--- config.mk ---
export PLATFORM = ihp-sg13g2
export DESIGN_NAME = frame_tx
export DESIGN_NICKNAME = d
export VERILOG_FILES = /design/src/rtl/frame_tx_pkg.sv /design/src/rtl/frame_fifo.sv /design/src/rtl/frame_tx.sv
export SDC_FILE = /design/constraint.sdc
export NUM_CORES = 1
export LEC_CHECK = 0
export BUFFER_PORTS_ARGS = -buffer_cell sg13g2_buf_2
export CAP_MARGIN = 20
export CORE_ASPECT_RATIO = 0.9
export CORE_MARGIN = 17
export CORE_UTILIZATION = 64
export DETAILED_ROUTE_END_ITERATION = 7
export PLACE_DENSITY = 0.87
export SETUP_SLACK_MARGIN = 0.02
export SYNTH_ARGS = -nofsm -noshare
export SYNTH_HDL_FRONTEND = slang
export SYNTH_SLANG_ARGS = --single-unit
--- constraint.sdc ---
create_clock -name clk -period 1.49 [get_ports clk]
set_input_delay 0 -clock clk [delete_from_list [all_inputs] [get_ports clk]]
set_output_delay 0 -clock clk [all_outputs]
set_load 0.01 [all_outputs]
--- src/rtl/frame_tx_pkg.sv ---
// rtl/frame_tx_pkg.sv - shared constants, state encoding and frame length helper for frame_tx
// Optional feature macro: FRAME_TX_CSUM_EN (adds one checksum byte per frame).
package frame_tx_pkg;

  localparam logic [7:0] HEAD_DEFAULT = 8'hCA;
  localparam logic [7:0] TAIL_DEFAULT = 8'hFE;

  typedef enum logic [1:0] {
    IDLE,
    LOAD,
    SEND,
    WAIT
  } state_t;

  // Total bytes on the wire for one frame: HEAD + payload [+ CSUM] + TAIL.
  function automatic int frame_len(input int payload_bytes);
`ifdef FRAME_TX_CSUM_EN
    return payload_bytes + 3;
`else
    return payload_bytes + 2;
`endif
  endfunction

endpackage

--- src/rtl/frame_fifo.sv ---
// rtl/frame_fifo.sv - small synchronous frame FIFO with registered read data
// Ports:
//   clk, rst_n  clock, asynchronous active-low reset
//   wr, wdata   write request and payload word
//   rd, rdata   pop request; rdata is loaded with the head entry on the pop edge
//   full, empty occupancy flags
// A write while full is accepted when a pop happens in the same cycle.
module frame_fifo #(
  parameter int WIDTH = 48,
  parameter int DEPTH = 2
) (
  input  logic             clk,
  input  logic             rst_n,
  input  logic             wr,
  input  logic [WIDTH-1:0] wdata,
  input  logic             rd,
  output logic [WIDTH-1:0] rdata,
  output logic             full,
  output logic             empty
);

  localparam int AW = $clog2(DEPTH);

  logic [WIDTH-1:0] mem [DEPTH];
  // One extra pointer bit distinguishes full from empty when the indices match.
  logic [AW:0]      wptr;
  logic [AW:0]      rptr;
  logic             rd_ok;
  logic             wr_ok;

  assign empty = (wptr == rptr);
  assign full  = (wptr[AW] != rptr[AW]) && (wptr[AW-1:0] == rptr[AW-1:0]);
  assign rd_ok = rd & ~empty;
  assign wr_ok = wr & (~full | rd_ok);

  always_ff @(posedge clk or negedge rst_n) begin
    if (!rst_n) begin
      wptr  <= '0;
      rptr  <= '0;
      rdata <= '0;
    end else begin
      if (wr_ok) begin
        wptr <= wptr + (AW+1)'(1);
      end
      if (rd_ok) begin
        rptr  <= rptr + (AW+1)'(1);
        // Reads the old entry even when a full-FIFO write targets the same slot.
        rdata <= mem[rptr[AW-1:0]];
      end
    end
  end

  always_ff @(posedge clk) begin
    if (wr_ok) begin
      mem[wptr[AW-1:0]] <= wdata;
    end
  end

endmodule

--- src/rtl/frame_tx.sv ---
// rtl/frame_tx.sv - queued, paced byte serializer: HEAD, payload MSB-first, [CSUM], TAIL
// Optional feature macro: FRAME_TX_CSUM_EN (checksum byte = payload sum mod 256).
// Ports:
//   clk, rst_n  clock, asynchronous active-low reset
//   din, den    payload word and load strobe (loads are queued in frame_fifo)
//   dout        current frame byte, held between strobes
//   drdy        one-cycle strobe marking a valid dout byte
//   busy        frame in progress or frames queued
//   ovf         one-cycle pulse when a load is dropped on a full queue
module frame_tx
  import frame_tx_pkg::*;
#(
  parameter int         PAYLOAD_BYTES = 6,
  parameter int         GAP           = 3300,
  parameter int         DEPTH         = 2,
  parameter logic [7:0] HEAD          = HEAD_DEFAULT,
  parameter logic [7:0] TAIL          = TAIL_DEFAULT
) (
  input  logic                       clk,
  input  logic                       rst_n,
  input  logic [8*PAYLOAD_BYTES-1:0] din,
  input  logic                       den,
  output logic [7:0]                 dout,
  output logic                       drdy,
  output logic                       busy,
  output logic                       ovf
);

  localparam int NBYTES = frame_len(PAYLOAD_BYTES);
  localparam int PW     = 8 * PAYLOAD_BYTES;
  localparam int SW     = 8 * NBYTES;
  localparam int PCW    = $clog2(GAP);
  localparam int BCW    = $clog2(NBYTES + 1);

  state_t          state;
  state_t          state_nxt;
  logic            pop;
  logic            full;
  logic            empty;
  logic [PW-1:0]   payload;
  logic [SW-1:0]   frame_img;
  logic [SW-1:0]   shreg;
  logic [BCW-1:0]  bcnt;
  logic [PCW-1:0]  pcnt;
  logic [7:0]      dout_q;

  frame_fifo #(
    .WIDTH (PW),
    .DEPTH (DEPTH)
  ) u_fifo (
    .clk   (clk),
    .rst_n (rst_n),
    .wr    (den),
    .wdata (din),
    .rd    (pop),
    .rdata (payload),
    .full  (full),
    .empty (empty)
  );

`ifdef FRAME_TX_CSUM_EN
  logic [7:0] csum;

  always_comb begin
    csum = '0;
    for (int i = 0; i < PAYLOAD_BYTES; i++) begin
      csum = csum + payload[8*i +: 8];
    end
  end

  assign frame_img = {HEAD, payload, csum, TAIL};
`else
  assign frame_img = {HEAD, payload, TAIL};
`endif

  // A load is dropped only when the queue is full and no pop frees a slot.
  assign ovf  = den & full & ~pop;
  assign busy = (state != IDLE) | ~empty;
  // During SEND the byte goes out straight from the shift register so drdy and
  // dout line up; dout_q keeps it on the pins until the next SEND.
  assign dout = drdy ? shreg[SW-1 -: 8] : dout_q;

  always_ff @(posedge clk or negedge rst_n) begin
    if (!rst_n) begin
      state <= IDLE;
    end else begin
      state <= state_nxt;
    end
  end

  always_comb begin
    state_nxt = state;
    pop       = 1'b0;
    drdy      = 1'b0;
    case (state)
      IDLE: begin
        if (!empty) begin
          pop       = 1'b1;
          state_nxt = LOAD;
        end
      end
      LOAD: begin
        state_nxt = SEND;
      end
      SEND: begin
        drdy      = 1'b1;
        state_nxt = WAIT;
      end
      WAIT: begin
        if (pcnt == PCW'(1)) begin
          state_nxt = (bcnt != '0) ? SEND : IDLE;
        end
      end
      default: begin
        state_nxt = IDLE;
      end
    endcase
  end

  always_ff @(posedge clk or negedge rst_n) begin
    if (!rst_n) begin
      shreg  <= '0;
      bcnt   <= '0;
      pcnt   <= '0;
      dout_q <= '0;
    end else begin
      case (state)
        LOAD: begin
          shreg <= frame_img;
          bcnt  <= BCW'(NBYTES);
        end
        SEND: begin
          dout_q <= shreg[SW-1 -: 8];
          shreg  <= shreg << 8;
          bcnt   <= bcnt - BCW'(1);
          // SEND plus GAP-1 WAIT cycles gives exactly GAP cycles per byte.
          pcnt   <= PCW'(GAP - 1);
        end
        WAIT: begin
          pcnt <= pcnt - PCW'(1);
        end
        default: begin
        end
      endcase
    end
  end

endmodule

* Word level (Yosys, flattened, before mapping)
Memories as Yosys holds them, arrays and structs flattened. A register that Yosys moved wholly into a read port is not among the register bits.
Cells that the tools add are included.
** Cells by class
- Reductions and logical operators :: 8
- Multiplexer cells :: 13
- Add/subtract/negate cells :: 4
- Eq/ne operators :: 9
- Bitwise gates (word level) :: 9
** Operators by type and width (number)
- 64-bit one-hot mux with 2 select lines :: 1
- 12-bit one-hot mux with 2 select lines :: 1
- 12-bit by 1-bit == test with 1-bit output (second input constant) :: 1
- 12-bit by 1-bit subtractor with 12-bit output (second input constant) :: 1
- 8-bit two-way mux :: 1
- 2-bit one-hot mux with 4 select lines :: 1
- 4-bit one-hot mux with 2 select lines :: 1
- 2-bit two-way mux :: 3
- 2-bit nonzero test :: 3
- 1-bit two-way mux :: 5
- 2-bit by 1-bit adder with 2-bit output (second input constant) :: 2
- 1-bit AND :: 4
- 2-bit == test (second input constant) :: 2
- 2-bit != test (second input constant) :: 2
- 4-bit nonzero test :: 1
- 4-bit by 1-bit subtractor with 4-bit output (second input constant) :: 1
- 1-bit NOT :: 3
- 2-bit by 1-bit == test with 1-bit output (second input constant) :: 1
- 2-bit == test :: 1
- 2-bit zero test :: 1
- 1-bit OR :: 2
- 2-bit AND reduction :: 1
- 1-bit == test :: 1
- 1-bit logical AND :: 1
- 2 further kinds :: 2
** Storage, ports and cells
- Flip-flop bits (word level) :: 94
- Input port bits :: 51
- Logic and storage cells :: 51
- RAM bits :: 96
- Memories :: 1
** Memories
- u_fifo.mem :: depth 2, width 48, read ports 1, clocked after memory_dff 1, wr ports 1, RTL line frame_fifo.sv:24 : logic [WIDTH-1:0] mem [DEPTH];

* Longest topological paths before layout
Gate-level depths: netlist of run 1.
- Depth in word-level cells :: 8
- Depth in mapped cells :: 7
- Depth with buffers taken out :: 4

* By module
Synthesis of run 1 repeated with hierarchy kept, for this count alone.
** Unflattened totals
- Cell total of the unflattened synthesis :: 887
- Area total of the unflattened synthesis :: 19192.4 um^2
** Modules (own cells, without submodules)
- frame_fifo :: cells each 387, area an instance 11281.9 um^2, times used 1, seq. area each 7250.3 um^2
- frame_tx :: cells each 500, area an instance 7910.5 um^2, times used 1, seq. area each 4066.1 um^2

* Worst setup path before layout of run 1
OpenSTA, ideal clock, no wires.
- Path kind :: register to register
- Start point :: reg u_fifo.wptr[1]
- End point :: mem u_fifo.mem[0][27]
- Setup slack :: 0.475 ns
- Stages on the path, launching flop included :: 7
- Library setup time :: 0.122 ns
- Data arrival time :: 0.893 ns
- Period minus slack after synthesis :: 1.015 ns
- Cells stage by stage :: dfrbpq_1 > xnor2_1 > nor3_2 > nor3_2 > buf_8 > buf_8 > mux2_1
** On the way
- Longest elaborated chain between the ends :: 8
- Elaborated cells on any way between the ends :: 12
- Classes of those cells :: 2 x eq/ne; 4 x mux; 5 x bitwise; 1 x reduce/logical
** RTL lines
- start: declaration :: RTL line frame_fifo.sv:26 : logic [AW:0] wptr;
- start signal: assignment :: RTL line frame_fifo.sv:43 : wptr <= wptr + (AW+1)'(1);
- 2-bit == test :: RTL line frame_fifo.sv:31 : assign empty = (wptr == rptr);
- 1-bit two-way mux :: RTL line frame_tx.sv:97 : if (!empty) begin
- 1-bit two-way mux :: RTL line frame_tx.sv:95 : case (state)
- 1-bit AND :: RTL line frame_fifo.sv:33 : assign rd_ok = rd & ~empty;
- 1-bit OR * :: RTL line frame_fifo.sv:34 : assign wr_ok = wr & (~full | rd_ok);
- 1-bit AND * :: RTL line frame_fifo.sv:34
- 1-bit two-way mux * :: RTL line frame_fifo.sv:54 : if (wr_ok) begin
- 1-bit two-way mux (not written as such) * :: RTL line frame_fifo.sv:55 : mem[wptr[AW-1:0]] <= wdata;
- end: declaration :: RTL line frame_fifo.sv:24
Every way passes the cells marked *; elsewhere a longest branch is shown, timed or not.

* Worst setup path after layout of run 1
- Start point :: reg state[1]
- End point :: reg shreg[33]
** On the way
- Longest elaborated chain between the ends :: 2
- Elaborated cells on any way between the ends :: 4
- Classes of those cells :: 2 x eq/ne; 1 x mux; 1 x reduce/logical
** RTL lines
- start: declaration :: RTL line frame_tx.sv:35 : state_t state;
- start signal: assignment :: RTL line frame_tx.sv:87 : state <= state_nxt;
- 2-bit == test or 2-bit by 1-bit == test with 1-bit output (tied branches) :: RTL line frame_tx.sv:127 : case (state)
- 64-bit one-hot mux with 2 select lines or 2-bit nonzero test (tied branches)
- end signal: assignment :: RTL line frame_tx.sv:129 : shreg <= frame_img;
- end signal: assignment :: RTL line frame_tx.sv:134 : shreg <= shreg << 8;
- end: declaration :: RTL line frame_tx.sv:42 : logic [SW-1:0] shreg;
Parallel ways exist; a longest one is shown, timed or not. The select of a mux whose other input is x is not followed.
A chain may end at the register's enable or synchronous reset.

==> results of run 1 <==
## through the flow
stage / utilization, % / instances / setup WS (ns) / total power (W)
detailed placement: 71.6 / 1185 / 0.156 / 0.0130
global placement: 71.6 / 1185 / 0.232 / 0.0129
CTS: 80.2 / 1276 / 0.102 / 0.0184
global route: 80.2 / 1276 / 0.0458 / 0.0189
floorplan: - / 1067 / 0.475 / 0.0125
finish: 80.2 / 1276 / 0.144 / 0.0184
## layer usage
metal | share of wire (%) | vias up
Metal4 | 3.2 | 0
Metal1 | - | 4047
Metal2 | 57 | 3355
Metal5 | 0 | -
Metal3 | 40 | 147
## cells by family after synthesis
| kind of cell | after synthesis |
|---|---|
| other | 1 |
| AND/OR/NAND/NOR | 299 |
| AO/OA/AOI/OAI | 239 |
| XOR/XNOR | 11 |
| buffers and inverters | 84 |
| flip-flops | 231 |
| multiplexers | 107 |
## final timing paths
kind | from | endpoint | slack, ns | cells after the start
worst max-delay path | state[1] | shreg[33] | 0.14 | 7
worst max register to register | state[1] | shreg[33] | 0.14 | 7
max in group asynchronous | rst_n | u_fifo.rdata[45] | 0.98 | 3
worst min register to register | u_fifo.wptr[1] | u_fifo.wptr[1] | 0.29 | 1
min in group asynchronous | rst_n | u_fifo.rptr[1] | 0.12 | 2
worst min-delay path | den | u_fifo.wptr[0] | 0.03 | 4
## what timing repair did
item | in CTS | in global routing
hold buffers | 48 | 0
setup endpoints to repair | 1 | 3
cloned | 0 | 0
gates resized for setup | 0 | 2
hold endpoints to repair | 96 | 0
setup buffers | 1 | 0
## power breakdown
group | internal [W] | switching (W)
sequential | 0.0102 | 0.000534
clock | 0.00356 | 0.00177
combinational | 0.00153 | 0.000732
total | 0.0153 | 0.00304
## final cells by class
class,count,area [um^2]
Sequential cell,231,11300
Multi-Input combinational cell,656,6940
Fill cell,1020,5700
Timing Repair Buffer,242,2430
Clock buffer,41,1660
Tie cell,96,697
Inverter,9,49.0
Clock inverter,1,5.44
## registers in the layout (all words and copies together) (netlist names)
register,flops
u_fifo.mem,96
u_fifo.rdata,48
state,2
u_fifo.wptr,2
dout_q,8
shreg,57
pcnt,12
u_fifo.rptr,2
bcnt,4
## worst max-delay path, delay by kind of cell, from the launching register on
family / cells / cell delay (ns)
compound gates: 1 / 0.08
simple gates: 2 / 0.23
flops: 1 / 0.23
buf+inv: 4 / 0.67
## synthesized netlist by cell type (11+ instances only)
cell	n	area, um^2
dfrbpq_1	231	11300
o21ai_1	124	1120
mux2_1	107	1940
a21oi_1	105	953
nor2_1	61	443
nor2b_1	56	508
nand3_1	53	481
nand2b_1	49	445
buf_1	48	348
or2_1	43	390
buf_2	16	145
nand2_1	11	79.8
==> results.sh, run 1 <==
export IMPL_synth_warnings=1
export IMPL_antenna_found_initial=0
export IMPL_tightest_slew_ns=0.324
export IMPL_wl_metal4_um=992
export IMPL_synth_compound_area_share_pct=11.6
export IMPL_cp_data_arrival_time_ns=1.50
export IMPL_via_per_inst=5.92
export IMPL_busiest_layer="Metal2"
export IMPL_clock_sinks=231
export IMPL_slew_violations=0
export IMPL_hp_class="input pin to register"
export IMPL_ant_nets=0
export IMPL_clk_latency_ns=0.29
export IMPL_fin_setup_tns_ns=0
export IMPL_wl_per_cell_um=24.5
export IMPL_cts_tree="built"
export IMPL_h_tree_depth=3
export IMPL_period_share_pct=90.3
export IMPL_final_cell_mix="dfrbpq_1 (231), o21ai_1 (124), buf_1 (111)"
export IMPL_tapCellCount=0
export IMPL_final_setup_viol_count=0
export IMPL_diodes=0
export IMPL_required_ns=1.64
export IMPL_wl_metal3_um=12500
export IMPL_cts_buffer_depth=3
export IMPL_routed_wl_um=31300
export IMPL_die_area_um2=42600
export IMPL_first_pass_iters=5
export IMPL_crit_path_max_incr_delay_ns=0.23
export IMPL_drv_cap=0
export IMPL_period_needed_ns=1.35
export IMPL_drive_above_1_share_pct=9.95
export IMPL_gr_total_overflow=0
export IMPL_yosys_area_share_simple_pct=13.9
export IMPL_ys_flop_type="dfrbpq_1"
export IMPL_synthXorXnorAreaFrac_pct=0.839
export IMPL_syn_area_um2=19000
export IMPL_grt_use_metal2_pct=26.1
export IMPL_initial_utilization_pct=66.1
export IMPL_grt_pass1_wl_um=50900
export IMPL_syn_area_per_cell_um2=19.6
export IMPL_metal2_length_um=17800
export IMPL_die_x_um=216
export IMPL_ioPinCount=62
export IMPL_slew_headroom_pct=87.1
export IMPL_first_global_vias=7812
export IMPL_status="completed"
export IMPL_crit_chain="buf_2 -> buf_1 -> buf_1 -> buf_1 -> or2_1 -> nand3_1 -> o21ai_1"
export IMPL_synthMuxAreaShare_pct=10.2
export IMPL_track_usage_pct=9.89
export IMPL_area_growth_synth_to_final_pct=21.4
export IMPL_num_rows=42
export IMPL_grt_max_degree=9
export IMPL_design_area_um2=23100
export IMPL_crit_path_top_delay_cell="dfrbpq_1"
export IMPL_clk_pin_slew_ns=0.02
export IMPL_crit_type="register to register"
export IMPL_netlist_instances=972
export IMPL_max_freq_mhz=743
export IMPL_fin_skew_ns=0.0105
export IMPL_crit_top_cell="buf_1"
export IMPL_post_dp_cell_area_um2=20600
export IMPL_layout_commonest_cell="dfrbpq_1"
export IMPL_numCtsBuffers=38
export IMPL_synthDistinctLibCells=29
export IMPL_fp_coreArea_um2=28800
export IMPL_cp_end_kind="register"
export IMPL_drcViolationCount=0
export IMPL_use_metal3_pct=14.5
export IMPL_grtUsagemetal4_pct=0.0611
export IMPL_hpwl_um=22800
export IMPL_hold_viol=0
export IMPL_vias=7549
export IMPL_crit_path_start_kind="register"
export IMPL_rsz0062_at_grt="false"
export IMPL_hold_slack_ns=0.0290
export IMPL_ys_ff_latch=231
export IMPL_leakagePower_nw=559
export IMPL_ir_drop_v=0.00733
export IMPL_chipHeight_um=198
export IMPL_p_per_area_nw_per_um2=795
export IMPL_drv_fanout=0
export IMPL_synth_comb_area_leader="simple AND/OR/NAND/NOR gates"
export IMPL_cp_max_fo=8
export IMPL_drt_iter0_drc=403
export IMPL_nets=1325
export IMPL_io_buffers=61
export IMPL_ys_seq_area_share_pct=59.5
export IMPL_cts_root_buffer_cell="buf_8"
export IMPL_gp_congestion=0.480
Note: power is estimated with default switching activity, not from simulation.
==> inputs of run 2 (changes only) <==
--- a/config.mk
+++ b/config.mk
@@ -13,6 +13,8 @@
 export DETAILED_ROUTE_END_ITERATION = 7
 export PLACE_DENSITY = 0.87
 export SETUP_SLACK_MARGIN = 0.02
+export SKIP_LAST_GASP = 1
 export SYNTH_ARGS = -nofsm -noshare
 export SYNTH_HDL_FRONTEND = slang
+export SYNTH_HIERARCHICAL = 1
 export SYNTH_SLANG_ARGS = --single-unit
==> run 2 against run 1 <==
Compared with the run above: sequential share of layout area shrank 0.78 points; core utilization grew 1.1 points; clock-buffer cell count is the same; clock power grew 0.9%; setup slack lost 0.070 ns; critical path depth grew 1; final cell count shrank 5.4%; clock skew shrank 0.0035 ns; power grew 20%; first-iteration DRC count grew 49%; synthesized cell count shrank 8.7%.
==> results.sh, run 2 <==
export IMPL_clk_pin_slew_ns=0.03
export IMPL_worstReg2RegStart="u_fifo/rptr[0]"
export IMPL_grt_max_degree=9
export IMPL_netlist_instances=887
export IMPL_reg2reg_slack_ns=0.07
export IMPL_fp_coreArea_um2=28900
export IMPL_cts_root_buffer_cell="buf_8"
export IMPL_design_area_um2=23500
export IMPL_post_dp_cell_area_um2=20900
export IMPL_power_frac_seq_pct=56.1
export IMPL_period_share_pct=95.0
export IMPL_gp_congestion=0.509
export IMPL_diodes=0
export IMPL_cts_tree="built"
export IMPL_routed_wl_um=37400
export IMPL_rsz0062_at_grt="false"
export IMPL_p_switching_w=0.00467
export IMPL_slew_violations=0
export IMPL_first_global_vias=7932
export IMPL_yosys_top_cells_count="dfrbpq_1 (231), mux2_1 (204), o21ai_1 (119), nand3_1 (53), nand2b_1 (49)"
export IMPL_fin_setup_tns_ns=0
export IMPL_clk_latency_ns=0.29
export IMPL_num_rows=42
export IMPL_synth_most_common_cell="dfrbpq_1"
export IMPL_fin_skew_ns=0.00700
export IMPL_io_buffers=61
export IMPL_hpwl_um=23300
export IMPL_ys_seq_area_share_pct=59.0
export IMPL_via_per_inst=6.56
export IMPL_synth_largest_area_cell="dfrbpq_1"
export IMPL_hold_slack_ns=0.281
export IMPL_nFillCells=868
export IMPL_clock_sinks=231
export IMPL_grt_pass1_wl_um=53500
export IMPL_required_ns=1.65
export IMPL_syn_area_per_cell_um2=21.6
export IMPL_p_total_w=0.0221
export IMPL_leakagePower_nw=571
export IMPL_intPower_w=0.0174
export IMPL_track_usage_pct=10.5
export IMPL_drcViolationCount=0
export IMPL_crit_path_start_kind="register"
export IMPL_syn_area_um2=19200
export IMPL_synthDominantCellAreaShare_pct=59.0
export IMPL_drt_iter0_drc=600
export IMPL_cp_end_kind="register"
export IMPL_clkPwrFrac_pct=24.3
export IMPL_synthTopCellsByArea="dfrbpq_1 (59%), mux2_1 (19%), o21ai_1 (5.6%)"
export IMPL_p_per_area_nw_per_um2=941
export IMPL_slew_headroom_pct=84.0
export IMPL_gr_total_overflow=0
export IMPL_area_growth_synth_to_final_pct=22.4
export IMPL_drv_fanout=0
export IMPL_cts_buffer_depth=3
export IMPL_cp_data_arrival_time_ns=1.58
export IMPL_chipHeight_um=198
export IMPL_synthDistinctLibCells=32
export IMPL_layout_commonest_cell="dfrbpq_1"
export IMPL_tapCellCount=0
export IMPL_layout_area_seq_um2=11300
export IMPL_hold_viol=0
export IMPL_tightest_slew_ns=0.401
export IMPL_ant_nets=0
export IMPL_period_needed_ns=1.42
export IMPL_final_cell_mix="dfrbpq_1 (229), mux2_1 (204), o21ai_1 (119)"
export IMPL_final_setup_viol_count=0
export IMPL_antenna_found_initial=0
export IMPL_crit_start="u_fifo/rptr[0]"
export IMPL_first_pass_iters=5
export IMPL_nets=1256
export IMPL_switching_share_pct=21.1
export IMPL_ioPinCount=62
export IMPL_vias=7917
export IMPL_die_x_um=217
export IMPL_ff2ff_path_depth=8
export IMPL_critPathCapture="u_fifo/mem[1][42]"
export IMPL_numCtsBuffers=38
export IMPL_multi_input_area_um2=7200
export IMPL_drv_cap=0
export IMPL_r2r_end="u_fifo/mem[1][42]"
export IMPL_cp_max_fo=7
export IMPL_hp_class="input pin to register"
export IMPL_ys_flop_type="dfrbpq_1"
export IMPL_synth_warnings=4
export IMPL_crit_type="register to register"
export IMPL_largest_register_ffs=96
export IMPL_status="completed"
export IMPL_ir_drop_v=0.0428
export IMPL_initial_utilization_pct=66.5
export IMPL_h_tree_depth=3
export IMPL_die_area_um2=42900
export IMPL_max_freq_mhz=706
export IMPL_ys_ff_latch=231
export IMPL_power_share_combinational_pct=19.6
export IMPL_wl_per_cell_um=31.0
export IMPL_drive_above_1_share_pct=12.2
-- run 2: layout make-up --
type                            count  share of cell area [%]
Sequential cell                   231                    48.2
Multi-Input combinational cell    577                    30.7
Timing Repair Buffer              247                    10.7
Clock buffer                       41                    7.08
Tie cell                           96                    2.97
Inverter                           14                   0.324
Clock inverter                      1                  0.0232
-- run 2: cells by family after synthesis --
kind of cell / after synthesis / synth area share [%]
flip-flops: 231 / 59.0
other: 1 / 0.0378
XOR/XNOR: 7 / 0.529
AND/OR/NAND/NOR: 211 / 9.96
AO/OA/AOI/OAI: 154 / 7.55
multiplexers: 205 / 19.4
buffers and inverters: 78 / 3.56
-- run 2: metrics by stage --
stage                     instances  utilization (%)  worst slack [ns]
after floorplan                 982                -             0.124
after global placement         1108             72.3             0.125
after detailed placement       1108             72.3            0.0103
after CTS                      1202             81.0            0.0233
after global routing           1207             81.3           0.00894
final                          1207             81.3            0.0745
-- run 2: timing repair --
item,4_1_cts,5_1_grt
gates resized for setup,3,22
gates cloned,0,0
hold buffers,50,0
setup buffers,2,5
setup endpoints to repair,19,144
endpoints found under the hold margin,100,0
pin swaps,2,5
-- run 2: power groups by stage --
stage / registers, W / logic, W / clock network, W
2_1_floorplan: 0.0120 / 0.00314 / 0
3_3_place_gp: 0.0123 / 0.00376 / 0
3_5_place_dp: 0.0124 / 0.00390 / 0
4_1_cts: 0.0123 / 0.00406 / 0.00533
5_1_grt: 0.0125 / 0.00464 / 0.00562
6_report: 0.0124 / 0.00433 / 0.00538
-- run 2: metal layers --
metal   vias up  wire (um)  GRT usage, %
Metal2     3744      20500          27.6
Metal3      324      15100          15.5
Metal5        -          0             0
Metal4        0       1830         0.312
Metal1     3849          -             -
-- run 2: worst max-delay path, cell delays in order (launching register included) --
cell and delay, ns:
dfrbpq_1 0.20, xor2_1 0.15, nor2_2 0.07, nor3_2 0.18, nor2b_1 0.09, a21oi_2 0.13, buf_4 0.16, buf_2 0.12
mux2_1 0.19
-- run 2: worst min-delay path by stage --
stage	slack [ns]	end	cells past startpoint	start
detailed placement	0.20	u_fifo/mem[1][17]	2	din[17]
floorplan	0.07	ovf	2	den
global route	0.25	u_fifo/mem[0][28]	3	din[28]
finish	0.28	u_fifo/mem[1][1]	3	din[1]
global placement	0.20	u_fifo/mem[0][19]	2	din[19]
CTS	0.25	u_fifo/mem[1][27]	3	din[27]
==> inputs of run 3 (changes only) <==
--- a/config.mk
+++ b/config.mk
@@ -9,9 +9,9 @@
 export CAP_MARGIN = 20
 export CORE_ASPECT_RATIO = 0.9
 export CORE_MARGIN = 17
-export CORE_UTILIZATION = 64
+export CORE_UTILIZATION = 60
 export DETAILED_ROUTE_END_ITERATION = 7
-export PLACE_DENSITY = 0.87
+export PLACE_DENSITY_LB_ADDON = 0.08
 export SETUP_SLACK_MARGIN = 0.02
 export SKIP_LAST_GASP = 1
 export SYNTH_ARGS = -nofsm -noshare
==> constraint.sdc (replaced) <==
create_clock -name clk -period 1.6 [get_ports clk]
set_input_delay 0 -clock clk [delete_from_list [all_inputs] [get_ports clk]]
set_output_delay 0 -clock clk [all_outputs]
set_load 0.01 [all_outputs]
==> run 3 against run 2 <==
Compared with the run above: die area is 5.6% higher; sequential share of layout area is 0.29 points higher; flip-flop and latch count stayed put; clock power is 7.6% lower; setup slack better by 0.080 ns; global-route usage is 1.6 points lower; power is 9.3% lower; final cell count is 0.91% lower; critical path depth is 1 higher; sequential power is 8% lower.
==> results.sh, run 3 (synthesis gave the netlist of run 2 again) <==
export IMPL_crit_path_start_kind="register"
export IMPL_drv_fanout=0
export IMPL_grt_pass1_wl_um=48300
export IMPL_final_setup_viol_count=0
export IMPL_finalWorstSetupSlack_ns=0.154
export IMPL_track_usage_pct=8.88
export IMPL_p_per_area_nw_per_um2=860
export IMPL_first_pass_iters=4
export IMPL_crit_path_top_delay_cell="dfrbpq_1"
export IMPL_crit_chain="xor2_1 -> nor2_1 -> nor3_2 -> buf_2 -> nor2b_1 -> a21oi_2 -> buf_4 -> buf_1 -> mux2_1"
export IMPL_drive_above_1_share_pct=11.1
export IMPL_drt_iter0_drc=240
export IMPL_via_per_inst=5.90
export IMPL_chipHeight_um=204
export IMPL_clk_latency_ns=0.29
export IMPL_post_dp_cell_area_um2=20800
export IMPL_diodes=0
export IMPL_dpl_worst_slack_ns=0.0756
export IMPL_antenna_found_initial=0
export IMPL_routed_wl_um=30100
export IMPL_ir_drop_v=0.0125
export IMPL_layout_commonest_cell="dfrbpq_1"
export IMPL_die_area_um2=45300
export IMPL_required_ns=1.77
export IMPL_rsz0062_at_grt="false"
export IMPL_final_cells=1196
export IMPL_clk_pin_slew_ns=0.03
export IMPL_tapCellCount=0
export IMPL_die_x_um=223
export IMPL_design_area_um2=23300
export IMPL_fin_setup_tns_ns=0
export IMPL_first_global_vias=7634
export IMPL_fin_skew_ns=0.00459
export IMPL_nFillCells=1250
export IMPL_clock_sinks=231
export IMPL_metal2_length_um=15700
export IMPL_area_growth_synth_to_final_pct=21.6
export IMPL_hp_class="input pin to async pin"
export IMPL_final_cell_mix="dfrbpq_1 (231), mux2_1 (204), o21ai_1 (119)"
export IMPL_drv_cap=0
export IMPL_io_buffers=61
export IMPL_crit_path_max_incr_delay_ns=0.23
export IMPL_numCtsBuffers=38
export IMPL_wl_metal3_um=13900
export IMPL_wl_per_cell_um=25.1
export IMPL_placed_cells=1102
export IMPL_drcViolationCount=0
export IMPL_vias=7059
export IMPL_nets=1245
export IMPL_gp_congestion=0.507
export IMPL_slew_headroom_pct=85.3
export IMPL_fp_coreArea_um2=31300
export IMPL_cp_data_arrival_time_ns=1.62
export IMPL_cts_tree="built"
export IMPL_cp_end_kind="register"
export IMPL_grt_max_degree=9
export IMPL_tightest_slew_ns=0.368
export IMPL_hold_slack_ns=0.0778
export IMPL_cts_root_buffer_cell="buf_8"
export IMPL_period_share_pct=90.4
export IMPL_max_freq_mhz=692
export IMPL_slew_violations=0
export IMPL_ioPinCount=62
export IMPL_num_rows=44
export IMPL_leakagePower_nw=690
export IMPL_crit_type="register to register"
export IMPL_initial_utilization_pct=61.3
export IMPL_ant_nets=0
export IMPL_wl_metal4_um=466
export IMPL_cts_buffer_depth=3
export IMPL_h_tree_depth=3
export IMPL_period_needed_ns=1.45
export IMPL_largest_register_ffs=96
export IMPL_cp_max_fo=5
export IMPL_status="completed"
export IMPL_reg2reg_slack_ns=0.15
export IMPL_gr_total_overflow=0
export IMPL_hold_viol=0
export IMPL_hpwl_um=22300
run 3: cell types whose count changed in the layout (fill, tap and decap cells not counted):
cell	previous run	this run
buf_2	85	79
buf_4	8	5
dfrbpq_1	229	231
dfrbpq_2	2	0
nor2_1	12	14
nor2_2	2	0
buf_8	13	12
dlygate4sd3_1	50	49
run 3: final cells by class:
cell class | instances | area, um^2 | share of cell area (%)
Sequential cell | 231 | 11300 | 48.5
Clock buffer | 41 | 1660 | 7.13
Tie cell | 96 | 697 | 2.99
Multi-Input combinational cell | 577 | 7190 | 30.8
Clock inverter | 1 | 5.44 | 0.0233
Inverter | 14 | 76.2 | 0.327
Timing Repair Buffer | 236 | 2390 | 10.2
run 3: path summary, 6_finish.rpt:
kind	from	end	cells past startpoint
max	u_fifo/wptr[0]	u_fifo/mem[1][7]	9
min	rst_n	pcnt[6]	2
min reg2reg	shreg[8]	shreg[8]	2
min in group clk	din[27]	u_fifo/mem[0][27]	3
max in group asynchronous	rst_n	u_fifo/rdata[26]	3
max reg2reg	u_fifo/wptr[0]	u_fifo/mem[1][7]	9
run 3: report_power, final:
group          internal (W)  switching [W]
logic               0.00225        0.00143
clock network       0.00331        0.00165
registers            0.0106       0.000770
total                0.0162        0.00385
run 3: worst max-delay path: cells and delay by family, from the launching register on:
family / cells / cell delay [ns]
buffers and inverters: 3 / 0.40
XOR/XNOR: 1 / 0.17
multiplexers: 1 / 0.19
AND/OR/NAND/NOR: 3 / 0.25
flip-flops: 1 / 0.23
AO/OA/AOI/OAI: 1 / 0.10
run 3: timing repair:
item | 4_1_cts | 5_1_grt
setup endpoints to repair | 0 | 115
setup buffers | 0 | 3
resized for setup | 0 | 1
endpoints found under the hold margin | 97 | 0
hold buffers | 49 | 0
run 3: per-stage QoR:
stage	power (W)	util (%)
after floorplan	0.0141	-
after global placement	0.0149	66.6
after detailed placement	0.0151	66.6
after CTS	0.0201	74.5
after global routing	0.0208	74.6
final	0.0201	74.6
run 3: per-layer routing:
| layer | up-vias | track usage [%] | share of wire (%) |
|---|---|---|---|
| Metal2 | 3122 | 20.5 | 52 |
| Metal1 | 3830 | - | - |
| Metal5 | - | 0 | 0 |
| Metal3 | 107 | 15.4 | 46 |
| Metal4 | 0 | 0 | 1.6 |
